`src/rtl/iter_cmp.sv`:
```
// iter_cmp: multi-cycle magnitude/equality comparator.
// Operands are captured on start and scanned MSB slice first, SLICE bits per
// cycle, stopping at the first slice that differs. Signed modes flip the sign
// bit of both captured operands so one unsigned slice compare serves all modes.
//
//   state | meaning
//   ------+-----------------------------------------------------------
//   IDLE  | waiting for start; result holds the last outcome
//   SCAN  | comparing slice k of the captured operands (busy=1)
//   FIN   | done pulse, fresh result visible; may accept a new start
module iter_cmp #(
  parameter int WIDTH = 32,
  parameter int SLICE = 8
) (
  input  logic             clk,
  input  logic             reset,
  input  logic             start,
  input  logic [2:0]       op,
  input  logic [WIDTH-1:0] a,
  input  logic [WIDTH-1:0] b,
  output logic             busy,
  output logic             done,
  output logic             result
);

  localparam int NSLICE = WIDTH / SLICE;
  localparam int KW     = (NSLICE > 1) ? $clog2(NSLICE) : 1;

  localparam logic [2:0] OP_EQ  = 3'd0;
  localparam logic [2:0] OP_NE  = 3'd1;
  localparam logic [2:0] OP_LT  = 3'd2;
  localparam logic [2:0] OP_LTU = 3'd3;
  localparam logic [2:0] OP_GE  = 3'd4;
  localparam logic [2:0] OP_GEU = 3'd5;
  localparam logic [2:0] OP_LEZ = 3'd6;
  localparam logic [2:0] OP_GTZ = 3'd7;

  typedef enum logic [1:0] {
    S_IDLE = 2'd0,
    S_SCAN = 2'd1,
    S_FIN  = 2'd2
  } state_t;

  state_t            state_q, state_d;
  logic [KW-1:0]     k_q, k_d;
  logic [WIDTH-1:0]  a_q, a_d;
  logic [WIDTH-1:0]  b_q, b_d;
  logic [2:0]        op_q, op_d;
  logic              result_q, result_d;

  logic              signed_op;
  logic [WIDTH-1:0]  cap_a, cap_b;
  logic [31:0]       slice_lo;
  logic [SLICE-1:0]  slice_a, slice_b;
  logic              slice_ne, slice_lt, last_slice;

  // Operand conditioning at capture time: zero modes drop b, signed modes
  // flip the sign bit so that signed order equals unsigned order.
  always_comb begin
    signed_op = (op == OP_LT) || (op == OP_GE) || (op == OP_LEZ) || (op == OP_GTZ);
    cap_a = a;
    cap_b = ((op == OP_LEZ) || (op == OP_GTZ)) ? '0 : b;
    if (signed_op) begin
      cap_a[WIDTH-1] = ~cap_a[WIDTH-1];
      cap_b[WIDTH-1] = ~cap_b[WIDTH-1];
    end
  end

  // Select the current slice; a shift keeps the index arithmetic width-neutral.
  always_comb begin
    slice_lo   = 32'((NSLICE - 1 - int'(k_q)) * SLICE);
    slice_a    = SLICE'(a_q >> slice_lo);
    slice_b    = SLICE'(b_q >> slice_lo);
    slice_ne   = (slice_a != slice_b);
    slice_lt   = (slice_a < slice_b);
    last_slice = (k_q == KW'(NSLICE - 1));
  end

  // Next-state, capture and result mapping.
  always_comb begin
    state_d  = state_q;
    k_d      = k_q;
    a_d      = a_q;
    b_d      = b_q;
    op_d     = op_q;
    result_d = result_q;
    case (state_q)
      S_IDLE, S_FIN: begin
        if (start) begin
          state_d = S_SCAN;
          k_d     = '0;
          a_d     = cap_a;
          b_d     = cap_b;
          op_d    = op;
        end else begin
          state_d = S_IDLE;
        end
      end
      S_SCAN: begin
        if (slice_ne || last_slice) begin
          state_d = S_FIN;
          // eq is !slice_ne here; lt only meaningful when slices differ
          case (op_q)
            OP_EQ:           result_d = !slice_ne;
            OP_NE:           result_d = slice_ne;
            OP_LT, OP_LTU:   result_d = slice_ne && slice_lt;
            OP_GE, OP_GEU:   result_d = !(slice_ne && slice_lt);
            OP_LEZ:          result_d = (slice_ne && slice_lt) || !slice_ne;
            OP_GTZ:          result_d = !((slice_ne && slice_lt) || !slice_ne);
            default:         result_d = 1'b0;
          endcase
        end else begin
          k_d = k_q + KW'(1);
        end
      end
      default: state_d = S_IDLE;
    endcase
  end

  // State and datapath registers; reset aborts any scan in flight.
  always_ff @(posedge clk or negedge reset) begin
    if (!reset) begin
      state_q  <= S_IDLE;
      k_q      <= '0;
      a_q      <= '0;
      b_q      <= '0;
      op_q     <= '0;
      result_q <= 1'b0;
    end else begin
      state_q  <= state_d;
      k_q      <= k_d;
      a_q      <= a_d;
      b_q      <= b_d;
      op_q     <= op_d;
      result_q <= result_d;
    end
  end

  // Handshake outputs decode directly from the state register.
  always_comb begin
    busy   = (state_q == S_SCAN);
    done   = (state_q == S_FIN);
    result = result_q;
  end

endmodule

```
`config.mk`:
```
export PLATFORM = asap7
export DESIGN_NAME = iter_cmp
export DESIGN_NICKNAME = d
export VERILOG_FILES = /design/src/rtl/iter_cmp.sv
export SDC_FILE = /design/constraint.sdc
export NUM_CORES = 1
export LEC_CHECK = 0
export BUFFER_PORTS_ARGS = -buffer_cell BUFx3_ASAP7_75t_R
export CAP_MARGIN = 20
export CORE_ASPECT_RATIO = 0.8
export CORE_UTILIZATION = 55
export CORNER = TC
export DETAILED_ROUTE_END_ITERATION = 7
export PLACE_DENSITY = 0.79
export SYNTH_ARGS = -nofsm -noshare
export SYNTH_HDL_FRONTEND = slang
export SYNTH_SLANG_ARGS = --single-unit
export TNS_END_PERCENT = 50
```
`constraint.sdc`:
```
# times in ps, capacitances in fF
create_clock -name clk -period 640 [get_ports clk]
set_clock_uncertainty 10 [all_clocks]
set_input_delay 96 -clock clk [delete_from_list [all_inputs] [get_ports clk]]
set_output_delay 96 -clock clk [all_outputs]
set_load 0.5 [all_outputs]
```
`asap7_excerpts/config.mk`:
```
# From asap7/config.mk (excerpt)
# A value set with ?= is a default, which the design's own settings replace.
export DONT_USE_CELLS          = *x1p*_ASAP7* *xp*_ASAP7*
export DONT_USE_CELLS          += SDF* ICG*
export PLACE_DENSITY ?= 0.60
export MIN_ROUTING_LAYER       ?= M2
export MIN_CLK_ROUTING_LAYER   ?= M4
export MAX_ROUTING_LAYER       ?= M7
```
`asap7_excerpts/tech.lef`:
```
# From asap7/lef/asap7_tech_1x_201209.lef (excerpt)
LAYER M2
  TYPE ROUTING ;
  DIRECTION HORIZONTAL ;
  WIDTH 0.018 ;
  PITCH 0.045 0.036 ;
END M2
LAYER M3
  TYPE ROUTING ;
  DIRECTION VERTICAL ;
  PITCH 0.036 ;
  WIDTH 0.018 ;
END M3
LAYER M4
  TYPE ROUTING ;
  DIRECTION HORIZONTAL ;
  PITCH 0.048 ;
  WIDTH 0.024 ;
END M4
LAYER M5
  TYPE ROUTING ;
  DIRECTION VERTICAL ;
  PITCH 0.048 ;
  WIDTH 0.024 ;
END M5
LAYER M6
  TYPE ROUTING ;
  DIRECTION HORIZONTAL ;
  PITCH 0.064 ;
  WIDTH 0.032 ;
END M6
LAYER M7
  TYPE ROUTING ;
  DIRECTION VERTICAL ;
  PITCH 0.064 ;
  WIDTH 0.032 ;
  TYPE ROUTING ;
  DIRECTION VERTICAL ;
END M7
# From asap7/lef/asap7sc7p5t_28_R_1x_220121a.lef (excerpt)
SITE asap7sc7p5t
  CLASS CORE ;
  SIZE 0.054 BY 0.270 ;
END asap7sc7p5t
```
`asap7_excerpts/setRC.tcl`:
```
# From asap7/setRC.tcl (excerpt)
# kohm/um and fF/um, for estimates until the routed wires are extracted.
set_layer_rc -layer M2 -resistance 4.62311E-02 -capacitance 1.84542E-01
set_layer_rc -layer M3 -resistance 3.63251E-02 -capacitance 1.53955E-01
set_layer_rc -layer M4 -resistance 2.03083E-02 -capacitance 1.89434E-01
set_layer_rc -layer M5 -resistance 1.93005E-02 -capacitance 1.71593E-01
set_layer_rc -layer M6 -resistance 1.18619E-02 -capacitance 1.76146E-01
set_layer_rc -layer M7 -resistance 1.25311E-02 -capacitance 1.47030E-01
set_wire_rc -signal -resistance 3.23151E-02 -capacitance 1.73323E-01
set_wire_rc -clock -resistance 5.13971E-02 -capacitance 1.44549E-01
```
`asap7_excerpts/cells.lib`:
```
/* An excerpt, not the whole library; the values are those that the flow read. It holds, for a
   selection of cell families, the type with the most total area after synthesis of run 1. Some
   cells of the worst setup path after layout of run 1 are included. Some of that path's arcs have
   their delay table, with only the index points near the path's slews and loads. Of an arc's
   conditions, only those that set its delay on the path are kept. The other tables are samples, cut
   to their first index points. All files have the units and conditions of the first. Other cells,
   attributes and tables are omitted. */
/* asap7/lib/NLDM/asap7sc7p5t_AO_RVT_TT_nldm_211120.lib.gz */
library (asap7sc7p5t_AO_RVT_TT_nldm_211120) {
  delay_model : table_lookup;
  capacitive_load_unit (1,ff);
  leakage_power_unit : "1pW";
  time_unit : "1ps";
  voltage_unit : "1V";
  nom_temperature : 25;
  nom_voltage : 0.7;
  operating_conditions (PVT_0P7V_25C) {
    process : 1;
    temperature : 25;
    voltage : 0.7;
  }
  lu_table_template (delay_template_7x7_x1) {
    variable_1 : input_net_transition;
    variable_2 : total_output_net_capacitance;
  }
  power_lut_template (power_template_7x7_x1) {
    variable_1 : input_transition_time;
    variable_2 : total_output_net_capacitance;
  }
  cell (AO22x1_ASAP7_75t_R) {
    area : 0.13122;
    leakage_power () {
      value : 109.675;
    }
    pin (Y) {
      direction : output;
      function : "(A1 * A2) + (B1 * B2)";
      max_capacitance : 46.08;
      internal_power () {
        related_pin : "B2";
        when : "(!A1 * !A2 * B1)";
        rise_power (power_template_7x7_x1) {
          index_1 ("5, 10");
          index_2 ("0.72, 1.44, 2.88");
          values ( \
            "0.103749, 0.108001, 0.112025", \
            "0.10092, 0.104738, 0.108852" \
          );
        }
      }
    }
    pin (A1) {
      direction : input;
      capacitance : 0.373286;
    }
    pin (A2) {
      direction : input;
      capacitance : 0.408576;
    }
    pin (B1) {
      direction : input;
      capacitance : 0.396932;
    }
    pin (B2) {
      direction : input;
      capacitance : 0.423442;
    }
  }
  cell (AOI21x1_ASAP7_75t_R) {
    area : 0.11664;
    pin (Y) {
      direction : output;
      function : "(!A1 * !B) + (!A2 * !B)";
      max_capacitance : 23.04;
      timing () {
        related_pin : "A2";
        timing_sense : negative_unate;
        timing_type : combinational;
        cell_rise (delay_template_7x7_x1) {
          index_1 ("5, 10, 20");
          index_2 ("0.36, 0.72");
          values ( \
            "8.81627, 10.2534", \
            "10.205, 11.6247", \
            "12.4691, 14.1163" \
          );
        }
      }
    }
    pin (A1) {
      direction : input;
      capacitance : 1.11252;
    }
    pin (A2) {
      direction : input;
      capacitance : 0.963289;
    }
    pin (B) {
      direction : input;
      capacitance : 1.13437;
    }
  }
}
/* asap7/lib/NLDM/asap7sc7p5t_INVBUF_RVT_TT_nldm_220122.lib.gz */
library (asap7sc7p5t_INVBUF_RVT_TT_nldm_211120) {
  lu_table_template (delay_template_7x7_x1) {
    variable_1 : input_net_transition;
    variable_2 : total_output_net_capacitance;
  }
  cell (INVx4_ASAP7_75t_R) {
    area : 0.08748;
    pin (Y) {
      direction : output;
      function : "!A";
      max_capacitance : 184.32;
      timing () {
        related_pin : "A";
        timing_sense : negative_unate;
        timing_type : combinational;
        cell_fall (delay_template_7x7_x1) {
          index_1 ("80, 160");
          index_2 ("11.52, 23.04");
          values ( \
            "32.7445, 46.9008", \
            "43.6063, 62.9161" \
          );
        }
      }
    }
    pin (A) {
      direction : input;
      capacitance : 2.33645;
    }
  }
}
/* asap7/lib/NLDM/asap7sc7p5t_OA_RVT_TT_nldm_211120.lib.gz */
library (asap7sc7p5t_OA_RVT_TT_nldm_211120) {
  lu_table_template (delay_template_7x7_x1) {
    variable_1 : input_net_transition;
    variable_2 : total_output_net_capacitance;
  }
  cell (OA211x2_ASAP7_75t_R) {
    area : 0.11664;
    leakage_power () {
      value : 158.446;
    }
    pin (Y) {
      direction : output;
      function : "(A1 * B * C) + (A2 * B * C)";
      max_capacitance : 92.16;
    }
    pin (A1) {
      direction : input;
      capacitance : 0.488092;
    }
    pin (A2) {
      direction : input;
      capacitance : 0.516908;
    }
    pin (B) {
      direction : input;
      capacitance : 0.393812;
    }
    pin (C) {
      direction : input;
      capacitance : 0.404454;
    }
  }
  cell (OA31x2_ASAP7_75t_R) {
    area : 0.2187;
    pin (Y) {
      direction : output;
      function : "(A1 * B1) + (A2 * B1) + (A3 * B1)";
      max_capacitance : 92.16;
      timing () {
        related_pin : "B1";
        timing_sense : positive_unate;
        timing_type : combinational;
        when : "(A1 * !A2 * !A3)";
        cell_fall (delay_template_7x7_x1) {
          index_1 ("20, 40");
          index_2 ("1.44, 2.88");
          values ( \
            "31.9345, 36.0596", \
            "39.3241, 43.4521" \
          );
        }
      }
    }
    pin (A1) {
      direction : input;
      capacitance : 0.881756;
    }
    pin (A2) {
      direction : input;
      capacitance : 0.886317;
    }
    pin (A3) {
      direction : input;
      capacitance : 1.06364;
    }
    pin (B1) {
      direction : input;
      capacitance : 0.5018;
    }
  }
}
/* asap7/lib/NLDM/asap7sc7p5t_SEQ_RVT_TT_nldm_220123.lib */
library (asap7sc7p5t_SEQ_RVT_TT_nldm_220123) {
  lu_table_template (delay_template_7x7) {
    variable_1 : input_net_transition;
    variable_2 : total_output_net_capacitance;
  }
  power_lut_template (passive_power_template_7x1) {
    variable_1 : input_transition_time;
  }
  cell (DFFASRHQNx1_ASAP7_75t_R) {
    area : 0.37908;
    leakage_power () {
      value : 288.555;
    }
    pin (QN) {
      direction : output;
      function : "IQN";
      max_capacitance : 46.08;
      timing () {
        related_pin : "CLK";
        timing_sense : non_unate;
        timing_type : rising_edge;
        cell_rise (delay_template_7x7) {
          index_1 ("20, 40, 80");
          index_2 ("11.52, 23.04, 46.08");
          values ( \
            "108.496, 154.343, 245.679", \
            "114.05, 160.054, 251.087", \
            "121.97, 167.944, 259.157" \
          );
        }
      }
    }
    pin (CLK) {
      direction : input;
      capacitance : 0.462899;
      internal_power () {
        when : "(!D * !RESETN * !SETN * !QN)";
        rise_power (passive_power_template_7x1) {
          index_1 ("5, 10, 20");
          values ( \
            "0.267014, 0.264108, 0.259228" \
          );
        }
      }
    }
    pin (D) {
      direction : input;
      capacitance : 0.561679;
    }
    pin (RESETN) {
      direction : input;
      capacitance : 0.73979;
    }
    pin (SETN) {
      direction : input;
      capacitance : 1.07945;
    }
    ff (IQN,IQNN) {
      clear : "!SETN";
      clocked_on : "CLK";
      next_state : "!D";
      preset : "!RESETN";
    }
  }
}
/* asap7/lib/NLDM/asap7sc7p5t_SIMPLE_RVT_TT_nldm_211120.lib.gz */
library (asap7sc7p5t_SIMPLE_RVT_TT_nldm_211120) {
  lu_table_template (delay_template_7x7_x1) {
    variable_1 : input_net_transition;
    variable_2 : total_output_net_capacitance;
  }
  cell (NOR2x2_ASAP7_75t_R) {
    area : 0.1458;
    pin (Y) {
      direction : output;
      function : "(!A * !B)";
      max_capacitance : 92.16;
      timing () {
        related_pin : "B";
        timing_sense : negative_unate;
        timing_type : combinational;
        cell_rise (delay_template_7x7_x1) {
          index_1 ("20, 40");
          index_2 ("1.44, 2.88, 5.76");
          values ( \
            "12.4282, 16.01, 21.7877", \
            "15.8227, 20.4957, 27.949" \
          );
        }
      }
    }
    pin (A) {
      direction : input;
      capacitance : 1.93079;
    }
    pin (B) {
      direction : input;
      capacitance : 2.05083;
    }
  }
  cell (OR5x1_ASAP7_75t_R) {
    area : 0.11664;
    pin (Y) {
      direction : output;
      function : "(A) + (B) + (C) + (D) + (E)";
      max_capacitance : 46.08;
      timing () {
        related_pin : "C";
        timing_sense : positive_unate;
        timing_type : combinational;
        cell_fall (delay_template_7x7_x1) {
          index_1 ("20, 40, 80");
          index_2 ("1.44, 2.88");
          values ( \
            "50.6988, 57.9767", \
            "54.5835, 61.8386", \
            "61.1034, 68.5777" \
          );
        }
      }
    }
    pin (A) {
      direction : input;
      capacitance : 0.516661;
    }
    pin (B) {
      direction : input;
      capacitance : 0.469667;
    }
    pin (C) {
      direction : input;
      capacitance : 0.468006;
    }
    pin (D) {
      direction : input;
      capacitance : 0.468636;
    }
    pin (E) {
      direction : input;
      capacitance : 0.505944;
    }
  }
}
```
## Cells and area after synthesis of run 1, for the excerpt's cell types

Instances and area:

| cell type | number | area (um^2) |
|---|---|---|
| DFFASRHQNx1 | 72 | 27.294 |
| AO22x1 | 31 | 4.068 |
| OA211x2 | 26 | 3.033 |
| OA31x2 | 2 | 0.437 |
| OR5x1 | 3 | 0.350 |
| AOI21x1 | 2 | 0.233 |
| NOR2x2 | 1 | 0.146 |
| INVx4 | 1 | 0.087 |
| types not in the excerpt (29) | 239 | 22.847 |
| total | 377 | 58.495 |

## Slew, load and delay along the final worst setup path of run 1

With extracted wires. A load is pins plus wire; the timer also models wire resistance, so a delay can differ from the table's value at that load.

| launch | value |
|---|---|
| path kind | register to register |
| clock arrival at the launching flip-flop | 63.3 ps |

Arcs:

| cell type | timing arc | edge in and out | wire delay to the input (ps) | slew at the input (ps) | fanout | load capacitance (fF) | arc delay (ps) | arrival at the output (ps) |
|---|---|---|---|---|---|---|---|---|
| DFFASRHQNx1 | CLK->QN | rise->rise | 0.0 | 23.1 | 19 | 15.60 | 124.2 | 187.5 |
| INVx4 | A->Y | rise->fall | 2.0 | 153.1 | 17 | 12.36 | 43.1 | 232.6 |
| OA211x2 | C->Y | fall->fall | 1.8 | 55.3 | 3 | 2.60 | 58.5 | 292.9 |
| OA211x2 | A1->Y | fall->fall | 0.1 | 20.0 | 2 | 1.65 | 35.8 | 328.8 |
| OR4x1 | C->Y | fall->fall | 0.1 | 16.1 | 2 | 1.69 | 43.4 | 372.3 |
| OR5x1 | C->Y | fall->fall | 0.2 | 21.4 | 1 | 2.19 | 54.7 | 427.2 |
| NOR2x2 | B->Y | fall->rise | 0.2 | 27.5 | 5 | 4.76 | 21.7 | 449.2 |
| AOI221x1 | A1->Y | rise->fall | 0.4 | 29.4 | 1 | 0.57 | 22.4 | 472.0 |
| OA31x2 | B1->Y | fall->fall | 0.0 | 24.7 | 1 | 1.03 | 32.5 | 504.5 |
| AOI21x1 | A2->Y | fall->rise | 0.1 | 11.8 | 1 | 0.63 | 11.7 | 516.3 |

| at the end point | value |
|---|---|
| data arrival time | 516.3 ps |
| required time | 675.1 ps |
| slack | 158.8 ps |

==> results of run 1 <==
==> sequential cells by signal, summed over array words and instances, names as in the netlist <==
name     count
a_q         32
state_q      2
b_q         32
op_q         3
result       1
k_q          2
==> power breakdown <==
group          switching (mW)  internal (mW)
Clock                  0.0476         0.0485
Combinational          0.0444         0.0519
Sequential             0.0131          0.128
Total                   0.105          0.228
==> metrics by stage <==
| step | utilization | std cells |
|---|---|---|
| floorplan | - | 448 |
| global placement | 0.6594 | 565 |
| detailed placement | 0.6594 | 565 |
| CTS | 0.6775 | 581 |
| global route | 0.6795 | 582 |
| finish | 0.6795 | 582 |
==> cell type report <==
class | instances | area [µm²] | area share
sequential | 72 | 27.29 | 0.3920
multi-input combinational | 235 | 26.64 | 0.3825
timing repair buffer | 76 | 6.765 | 0.09715
tie | 72 | 3.149 | 0.04523
inverter | 45 | 2.012 | 0.02889
tap | 66 | 1.925 | 0.02764
clock buffer | 13 | 1.604 | 0.02303
clock inverter | 3 | 0.2479 | 0.003559
==> how the worst min path moves through the flow <==
| stage | startpoint | to | slack (ps) | cells after the start |
|---|---|---|---|---|
| floorplan | a_q[17] | a_q[17] | 58 | 2 |
| global placement | a_q[24] | a_q[24] | 60 | 2 |
| detailed placement | b_q[0] | b_q[0] | 60 | 2 |
| CTS | b[12] | b_q[12] | 35 | 2 |
| global route | b[4] | b_q[4] | 33 | 2 |
| finish | b[12] | b_q[12] | 37 | 2 |
==> routing by layer <==
| layer | global-route usage | wire (µm) | vias up |
|---|---|---|---|
| M7 | 0 | 0 | - |
| M1 | - | - | 1506 |
| M2 | 0.2221 | 406 | 2197 |
| M5 | 0.03833 | 54 | 0 |
| M6 | 0 | 0 | 0 |
| M4 | 0.03731 | 122 | 51 |
| M3 | 0.1689 | 521 | 268 |
==> logic make-up after synthesis <==
logic type | share of synthesized area
AO/OA/AOI/OAI | 0.2946
AND/OR/NAND/NOR | 0.1471
flip-flops | 0.4666
buffers and inverters | 0.07727
XOR/XNOR | 0.01371
other | 0.0007478
==> placed cells by master, fill, tap and decap left out, drive strengths merged, types with 3 or more instances in the layout <==
master | netlist | final
BUF | 24 | 89
DFFASRHQN | 72 | 72
TIEHI | 1 | 72
INV | 45 | 48
AO21 | 42 | 42
AO22 | 31 | 31
NOR2 | 30 | 30
NAND2 | 28 | 28
OA211 | 26 | 26
AND2 | 16 | 16
AO211 | 14 | 14
AND3 | 10 | 10
OA21 | 10 | 10
AOI211 | 4 | 4
XNOR2 | 3 | 3
OR5 | 3 | 3
==> results.toml, run 1 <==
[critical_path]
critPathMaxStageDelay_ps = 124
worstSetupPathDepth = 9
reg2reg_setup_slack_ps = 159
r2r_cells = 9
reg2reg_to = "result"
crit_slowest_cell = "DFFASRHQNx1"
cp.arrival_ps = 516
critical_path_required_ps = 675
rr_startpoint = "k_q[1]"
critPathBufInv = 1
path_cells = "INVx4, OA211x2, OA211x2, OR4x1, OR5x1, NOR2x2, AOI221x1, OA31x2, AOI21x1"
crit_path_start = "k_q[1]"
worst-path-max-fanout = 19
crit_path_end = "result"
cpLargestDelayFamily = "compound AO/OA/AOI/OAI gates"
cp-start-kind = "flop"
endpoint_kind = "flop"
crit_top_cell = "OA211x2"
critical_path_class = "reg2reg"

[cts]
path_clk_slew_ps = 24
htreeDepth = 3
clock_sinks = 72
clk_path_buf_depth = 2
clock_latency_ps = 64
cts_resized = 0
cts_setup_buffers = 0
cts_hold_buf = 0
numCtsBuffers = 9
tritoncts = "built"
clock-root-buffer = "BUFx4"

[place]
placed_area_um2 = 67.58
place_hpwl_um = 792.5
place_ws_ps = 162.7
portBuffers = 72
place_congestion = 0.5309

[sta]
rsz0062_at_grt = "no"
fin_setup_tns_ps = 0
worst_pin_slew_ps = 226.9
layout_setup_ws_ps = 158.8
period_share = 0.7519
timing.hold.ws_ps = 36.89
slew_headroom = 0.2909
max_freq_mhz = 2078
setup_viol = 0
drv_slew = 0
period_minus_slack_ps = 481.2
finalHoldViolCount = 0

[global_routing]
grt_pass1_vias = 3819
grt_pass1_wl_um = 1801
grt_max_degree = 73
grt_usage = 0.09392
grt_overflow = 0

[floorplan]
boundaryPins = 73
die_h_um = 11.22
die_w_um = 13.53
fp.coreArea_um2 = 102.5
die_area_um2 = 151.9
rows = 33
initial_utilization = 0.5708

[logic_synthesis]
synth_cells = 377
synth_top_area_share = 0.4666
netlist_top_cells_count = "DFFASRHQNx1 (72), INVx1 (44), AO21x1 (41)"
synthArstFlopShare = 1.000
yosys.cell_count.top_type = "DFFASRHQNx1"
yosys_warnings = 1
synth_area_leaders = "DFFASRHQNx1 (47%), AO22x1 (7.0%), AO21x1 (6.1%)"
synth_area_um2 = 58.50
synth.distinct_cells = 37
postSynthAreaPerCell_um2 = 0.1552
yosysSeqAreaShare = 0.4666
synth_top_cell_by_area = "DFFASRHQNx1"
ys_ff_latch = 72
synth_ff_type = "DFFASRHQNx1"

[detailed_routing]
wl_per_cell_um = 1.897
drc = 0
ant_nets = 0
detail_route.vias_per_cell = 6.911
dr.pass1.iters = 4
drt_iter0_drc = 91
totalWireLength_um = 1104
via_count = 4022

[finish]
drive_above_1_share = 0.3295
fillers = 513
area_growth_pct = 19.04
design_area_um2 = 69.63
diodes = 0
final_nets = 581

[power_and_ir_drop]
vdd_drop_max_v = 0.001331
p_per_area_nw_per_um2 = 4787
p_leak_nw = 43.82
power.total_mw = 0.3334

[run_status]
status = "complete, no violations"

[worst_hold_path]
hold_class = "in2reg"

[job]
maxCapViolations = 0
Note: power is estimated with default switching activity, not from simulation.
==> run 2: changes to the inputs <==
ABC_AREA = 1   (was default)
CORE_UTILIZATION = 53   (was 55)
clock period = 400 ps   (was 640 ps; I/O delays follow)
==> run 2 against run 1 <==
Against the previous run:
- routed wire length is 6.3% higher
- largest cell class is now multi-input gates
- critical path type unchanged
- clock-buffer cell count is 3 higher
- critical endpoint unchanged
- synthesized cell count is 27% higher
- sequential power is 67% higher
- core utilization is 3.4 points lower
- non-clock buffer count is 10 higher
- sequential share of layout area is 3.7 points lower
- global-route usage is 0.64 points lower
- clock power is 73% higher
- final cell count is 20% higher
- final area is 10% higher
- worst setup slack worse by 150 ps
==> results.toml, run 2 <==
[run_status]
status = "complete, no violations"

[job]
maxCapViolations = 0

[critical_path]
reg2reg_to = "result"
crit_path_start = "k_q[0]"
worst-path-max-fanout = 10
endpoint_kind = "flop"
critical_path_class = "reg2reg"
rr_startpoint = "k_q[0]"
cp-start-kind = "flop"
cp.arrival_ps = 429
reg2reg_setup_slack_ps = 5
critical_path_required_ps = 434
r2r_cells = 13
crit_path_end = "result"

[sta]
rsz0062_at_grt = "yes"
period_share = 0.9873
period_minus_slack_ps = 394.9
slew_headroom = 0.2799
finalHoldViolCount = 0
setup_viol = 0
worst_pin_slew_ps = 230.4
max_freq_mhz = 2532
drv_slew = 0
timing.hold.ws_ps = 3.618

[logic_synthesis]
synth_ff_type = "DFFASRHQNx1"
netlist_top_cells_count = "NOR2x1 (104), DFFASRHQNx1 (72), AO21x1 (71)"
synth_comb_area_leader = "simple AND/OR/NAND/NOR gates"
ys_ff_latch = 72
yosys_warnings = 1
synth_area_leaders = "DFFASRHQNx1 (42%), NOR2x1 (14%), AO21x1 (9.6%)"
postSynthAreaPerCell_um2 = 0.1353
synth-xor-area-share = 0.04497
synth_top_area_share = 0.4231
synth_cells = 477
yosysSeqAreaShare = 0.4231
synth.distinct_cells = 25
synthAdderAreaFrac = 0.002034
yosys.cell_count.top_type = "NOR2x1"
synth_area_um2 = 64.52
yosys.area_share.simple = 0.2667
synth_top_cell_by_area = "DFFASRHQNx1"
synthArstFlopShare = 1.000
synth_compound_gate_area_share = 0.1835

[finish]
most-common-layout-cells = "NOR2x1 (103), BUFx3 (78), DFFASRHQNx1 (72), TIEHIx1 (72), AO21x1 (71)"
final_common_cell = "NOR2x1"
postLayoutCoreUtil = 0.6453
drive_above_1_share = 0.2244
final_nets = 689
area_growth_pct = 19.16
top_regs = "a_q: 32 flops, b_q: 32 flops, op_q: 3 flops"
diodes = 0

[power_and_ir_drop]
power_switching_mw = 0.2590
p_per_area_nw_per_um2 = 9102
p_leak_nw = 50.96
clkPwrFrac = 0.238
vdd_drop_max_v = 0.002754
internal_power_mw = 0.4408
p_sw_frac = 0.3700
p_comb_frac = 0.426
seqPwrFrac = 0.337

[floorplan]
initial_utilization = 0.5415
die_area_um2 = 170.1
die_w_um = 14.34
die_h_um = 11.87
rows = 36
fp.coreArea_um2 = 119.1
boundaryPins = 73

[cts]
clk_path_buf_depth = 2
clock_sinks = 72
htreeDepth = 3
tritoncts = "built"
numCtsBuffers = 9
clock_latency_ps = 63
path_clk_slew_ps = 23
clock-root-buffer = "BUFx4"

[global_routing]
grtUsagem4 = 0.03205
grt_usage = 0.08752
grt_pass1_wl_um = 1928
grt_overflow = 0
grt_pass1_vias = 4260
busiest_layer = "M2"
use_m3 = 0.1712
gr-usage-m2 = 0.2016
grt_max_degree = 73

[detailed_routing]
dr.pass1.iters = 4
via_count = 4382
wl_per_cell_um = 1.685
ant_nets = 0
totalWireLength_um = 1173
detail_route.vias_per_cell = 6.296
drc = 0
drt_iter0_drc = 83

[place]
place_hpwl_um = 855.2
place_congestion = 0.5540
portBuffers = 72

[worst_hold_path]
hold_class = "in2reg"
[run 2: repair_timing]
action / 4_1_cts / 5_1_grt
resized for setup: 0 / 7
setup endpoints to repair: 0 / 1
hold buffers: 0 / 3
setup buffers: 0 / 3
endpoints found under the hold margin: 0 / 3
[run 2: metal layers]
metal	routed length, µm	vias to the layer above	part of all wire
M1	-	1728	-
M7	0	-	0
M3	560	261	0.48
M5	41	0	0.035
M6	0	0	0
M2	459	2339	0.39
M4	111	54	0.095
[run 2: worst min path at each step]
| stage | from | to | slack (ps) | cells after the start |
|---|---|---|---|---|
| final | a[4] | a_q[4] | 4 | 2 |
| after global routing | a[5] | a_q[5] | 0.004 | 2 |
| after CTS | a[4] | a_q[4] | 3 | 2 |
| after detailed placement | a_q[9] | a_q[9] | 61 | 2 |
| after global placement | result | result | 61 | 3 |
| after floorplan | reset | a_q[0] | 29 | 0 |
[run 2: area by class of cell]
| type | instances | area, µm² |
|---|---|---|
| Clock buffer | 16 | 2.056 |
| Fill cell | 659 | 42.27 |
| Inverter | 47 | 2.172 |
| Multi-Input combinational cell | 330 | 32.19 |
| Sequential cell | 72 | 27.29 |
| Tap cell | 72 | 2.100 |
| Tie cell | 72 | 3.149 |
| Timing Repair Buffer | 86 | 7.829 |
| Timing Repair inverter | 1 | 0.08748 |
[run 2: logic make-up (layout without fill, tap and decap cells)]
group / after synthesis / count (layout)
AND/OR/NAND/NOR: 192 / 192
AO/OA/AOI/OAI: 119 / 119
buffers and inverters: 74 / 150
flip-flops: 72 / 72
XOR/XNOR: 18 / 18
adder cells (fa/ha/maj): 1 / 1
other: 1 / 72
[run 2: metrics by stage]
step                setup WS (ps)  instances  instance area (µm²)  power [mW]  TNS [ps]
floorplan                   55.37        548                67.62      0.4960         0
global placement            22.09        672                73.82      0.5226         0
detailed placement          11.49        672                73.82      0.5264         0
CTS                         13.35        688                75.87      0.6906         0
global route               -5.025        696                76.88      0.7251    -9.739
finish                      5.070        696                76.88      0.6998         0
[run 2: power by group through the flow]
stage          logic (mW)  clock network [mW]  registers (mW)
2_1_floorplan       0.262                   0           0.234
3_3_place_gp        0.282                   0           0.240
3_5_place_dp        0.286                   0           0.240
4_1_cts             0.287               0.168           0.236
5_1_grt             0.313               0.175           0.238
6_report            0.298               0.166           0.236
[run 2: critical path, stage by stage (launching register included)]
cell	delay, ps
DFFASRHQNx1	89
BUFx6f	33
BUFx4f	29
AND2x2	25
NOR2x1	15
NOR2x2	20
XNOR2x2	41
NOR2x1	11
NAND2x1	13
NOR2x2	19
AOI21x1	20
NAND2x1	21
AOI21x1	13
AOI21x1	13
==> run 3: changes to the inputs <==
CORE_UTILIZATION = 63   (was 53)
PLACE_DENSITY = 0.88   (was 0.79)
clock period = 490 ps   (was 400 ps; I/O delays follow)
==> run 3 against run 2 <==
Against the previous run:
- final cell count is 2.3% lower
- final area is 1.9% lower
- core utilization is 10 points higher
- global-route usage is 1.6 points higher
- hold slack better by 12 ps
- worst setup slack better by 89 ps
- sequential share of layout area is 0.69 points higher
- critical path type unchanged
- largest cell class unchanged
- highest routed layer unchanged
==> results.toml, run 3 (synthesis results as in run 2) <==
[detailed_routing]
detail_route.vias_per_cell = 6.431
via_count = 4373
dr.pass1.iters = 4
drc = 0
drt_iter0_drc = 117
totalWireLength_um = 1180
ant_nets = 0
wl_per_cell_um = 1.735

[power_and_ir_drop]
power_switching_mw = 0.2140
seqPwrFrac = 0.343
p_per_area_nw_per_um2 = 7438
clkPwrFrac = 0.239
p_comb_frac = 0.418
p_sw_frac = 0.3816
internal_power_mw = 0.3468
p_leak_nw = 48.71
vdd_drop_max_v = 0.004319
power.total_mw = 0.5608

[floorplan]
die_w_um = 13.31
die_area_um2 = 147.1
initial_utilization = 0.6416
boundaryPins = 73
fp.coreArea_um2 = 100.6
rows = 33
die_h_um = 11.05

[sta]
period_share = 0.8088
drv_slew = 0
slew_headroom = 0.1267
max_freq_mhz = 2523
setup_viol = 0
worst_pin_slew_ps = 279.5
rsz0062_at_grt = "no"
fin_setup_tns_ps = 0
finalHoldViolCount = 0
layout_setup_ws_ps = 93.67
timing.hold.ws_ps = 15.76
period_minus_slack_ps = 396.3

[place]
place_ws_ps = 95.02
portBuffers = 72
place_hpwl_um = 885.9
place_congestion = 0.5398
dp_cells = 664

[critical_path]
reg2reg_to = "result"
critical_path_required_ps = 526
r2r_cells = 12
cp.arrival_ps = 433
rr_startpoint = "k_q[0]"
cp-start-kind = "flop"
worst-path-max-fanout = 19
endpoint_kind = "flop"
reg2reg_setup_slack_ps = 94
critical_path_class = "reg2reg"

[global_routing]
grt_pass1_wl_um = 1973
grt_overflow = 0
grt_max_degree = 73
grt_pass1_vias = 4204
grt_usage = 0.1035

[finish]
area_growth_pct = 16.88
fillers = 552
diodes = 0
most-common-layout-cells = "NOR2x1 (104), BUFx3 (76), DFFASRHQNx1 (72), TIEHIx1 (72), AO21x1 (71)"
drive_above_1_share = 0.2085
fin_cells = 680
final_nets = 679
top_regs = "a_q: 32 flops, b_q: 32 flops, op_q: 3 flops"
final_common_cell = "NOR2x1"

[cts]
cts_setup_buffers = 0
cts_hold_buf = 0
clock_sinks = 72
cts_resized = 0
htreeDepth = 3
clk_path_buf_depth = 2
clock-root-buffer = "BUFx4"
numCtsBuffers = 9
clock_latency_ps = 64
tritoncts = "built"
path_clk_slew_ps = 24

[worst_hold_path]
hold_class = "in2reg"
worstHoldStart = "a[0]"
hold_end = "a_q[0]"
whs_path_depth = 2

[job]
maxCapViolations = 0

[run_status]
status = "complete, no violations"
[run 3: how the worst max path moves through the flow]
stage	startpoint	slack (ps)	depth (start not counted)	endpoint
2_1_floorplan	k_q[0]	145	13	k_q[0]
3_3_place_gp	k_q[0]	103	11	k_q[0]
3_5_place_dp	k_q[0]	95	12	result
4_1_cts	k_q[0]	94	12	result
5_1_grt	k_q[0]	78	12	result
6_report	k_q[0]	94	12	result
[run 3: layout make-up]
class | count | area (µm²) | share of cell area
Clock buffer | 14 | 1.808 | 0.02398
Tie cell | 72 | 3.149 | 0.04176
Inverter | 47 | 2.172 | 0.02881
Clock inverter | 2 | 0.1895 | 0.002514
Timing Repair Buffer | 77 | 6.794 | 0.09010
Sequential cell | 72 | 27.29 | 0.3619
Multi-Input combinational cell | 330 | 32.08 | 0.4254
Tap cell | 66 | 1.925 | 0.02552
[run 3: routing by layer]
layer  global-route usage  wire (µm)  vias up
M2                 0.2381        442     2361
M3                 0.2048        578      254
M4                0.03365        110       50
M1                      -          -     1708
M7                      0          0        -
M6                      0          0        0
M5                0.03375         48        0
[run 3: critical path, stage by stage, from the launching register on]
cell and delay [ps]:
DFFASRHQNx1 86, BUFx3 55, AND2x2 34, NOR2x1 12
NOR2x1 28, XNOR2x2 43, NOR2x1 12, NAND2x1 13
NOR2x2 19, AOI21x1 19, NAND2x1 19, AOI21x1 12
AOI21x1 12
[run 3: power by group through the flow]
| stage | sequential, mW | clock, mW | combinational [mW] |
|---|---|---|---|
| finish | 0.192 | 0.134 | 0.234 |
| global route | 0.194 | 0.140 | 0.246 |
| floorplan | 0.191 | 0 | 0.214 |
| global placement | 0.195 | 0 | 0.229 |
| detailed placement | 0.196 | 0 | 0.233 |
| CTS | 0.192 | 0.134 | 0.234 |
[run 3: per-stage QoR]
| step | cell area, µm² | utilization |
|---|---|---|
| after CTS | 75.41 | 0.7499 |
| after global placement | 73.41 | 0.7300 |
| after detailed placement | 73.41 | 0.7300 |
| final | 75.41 | 0.7499 |
| after global routing | 75.41 | 0.7499 |
| after floorplan | 67.62 | - |
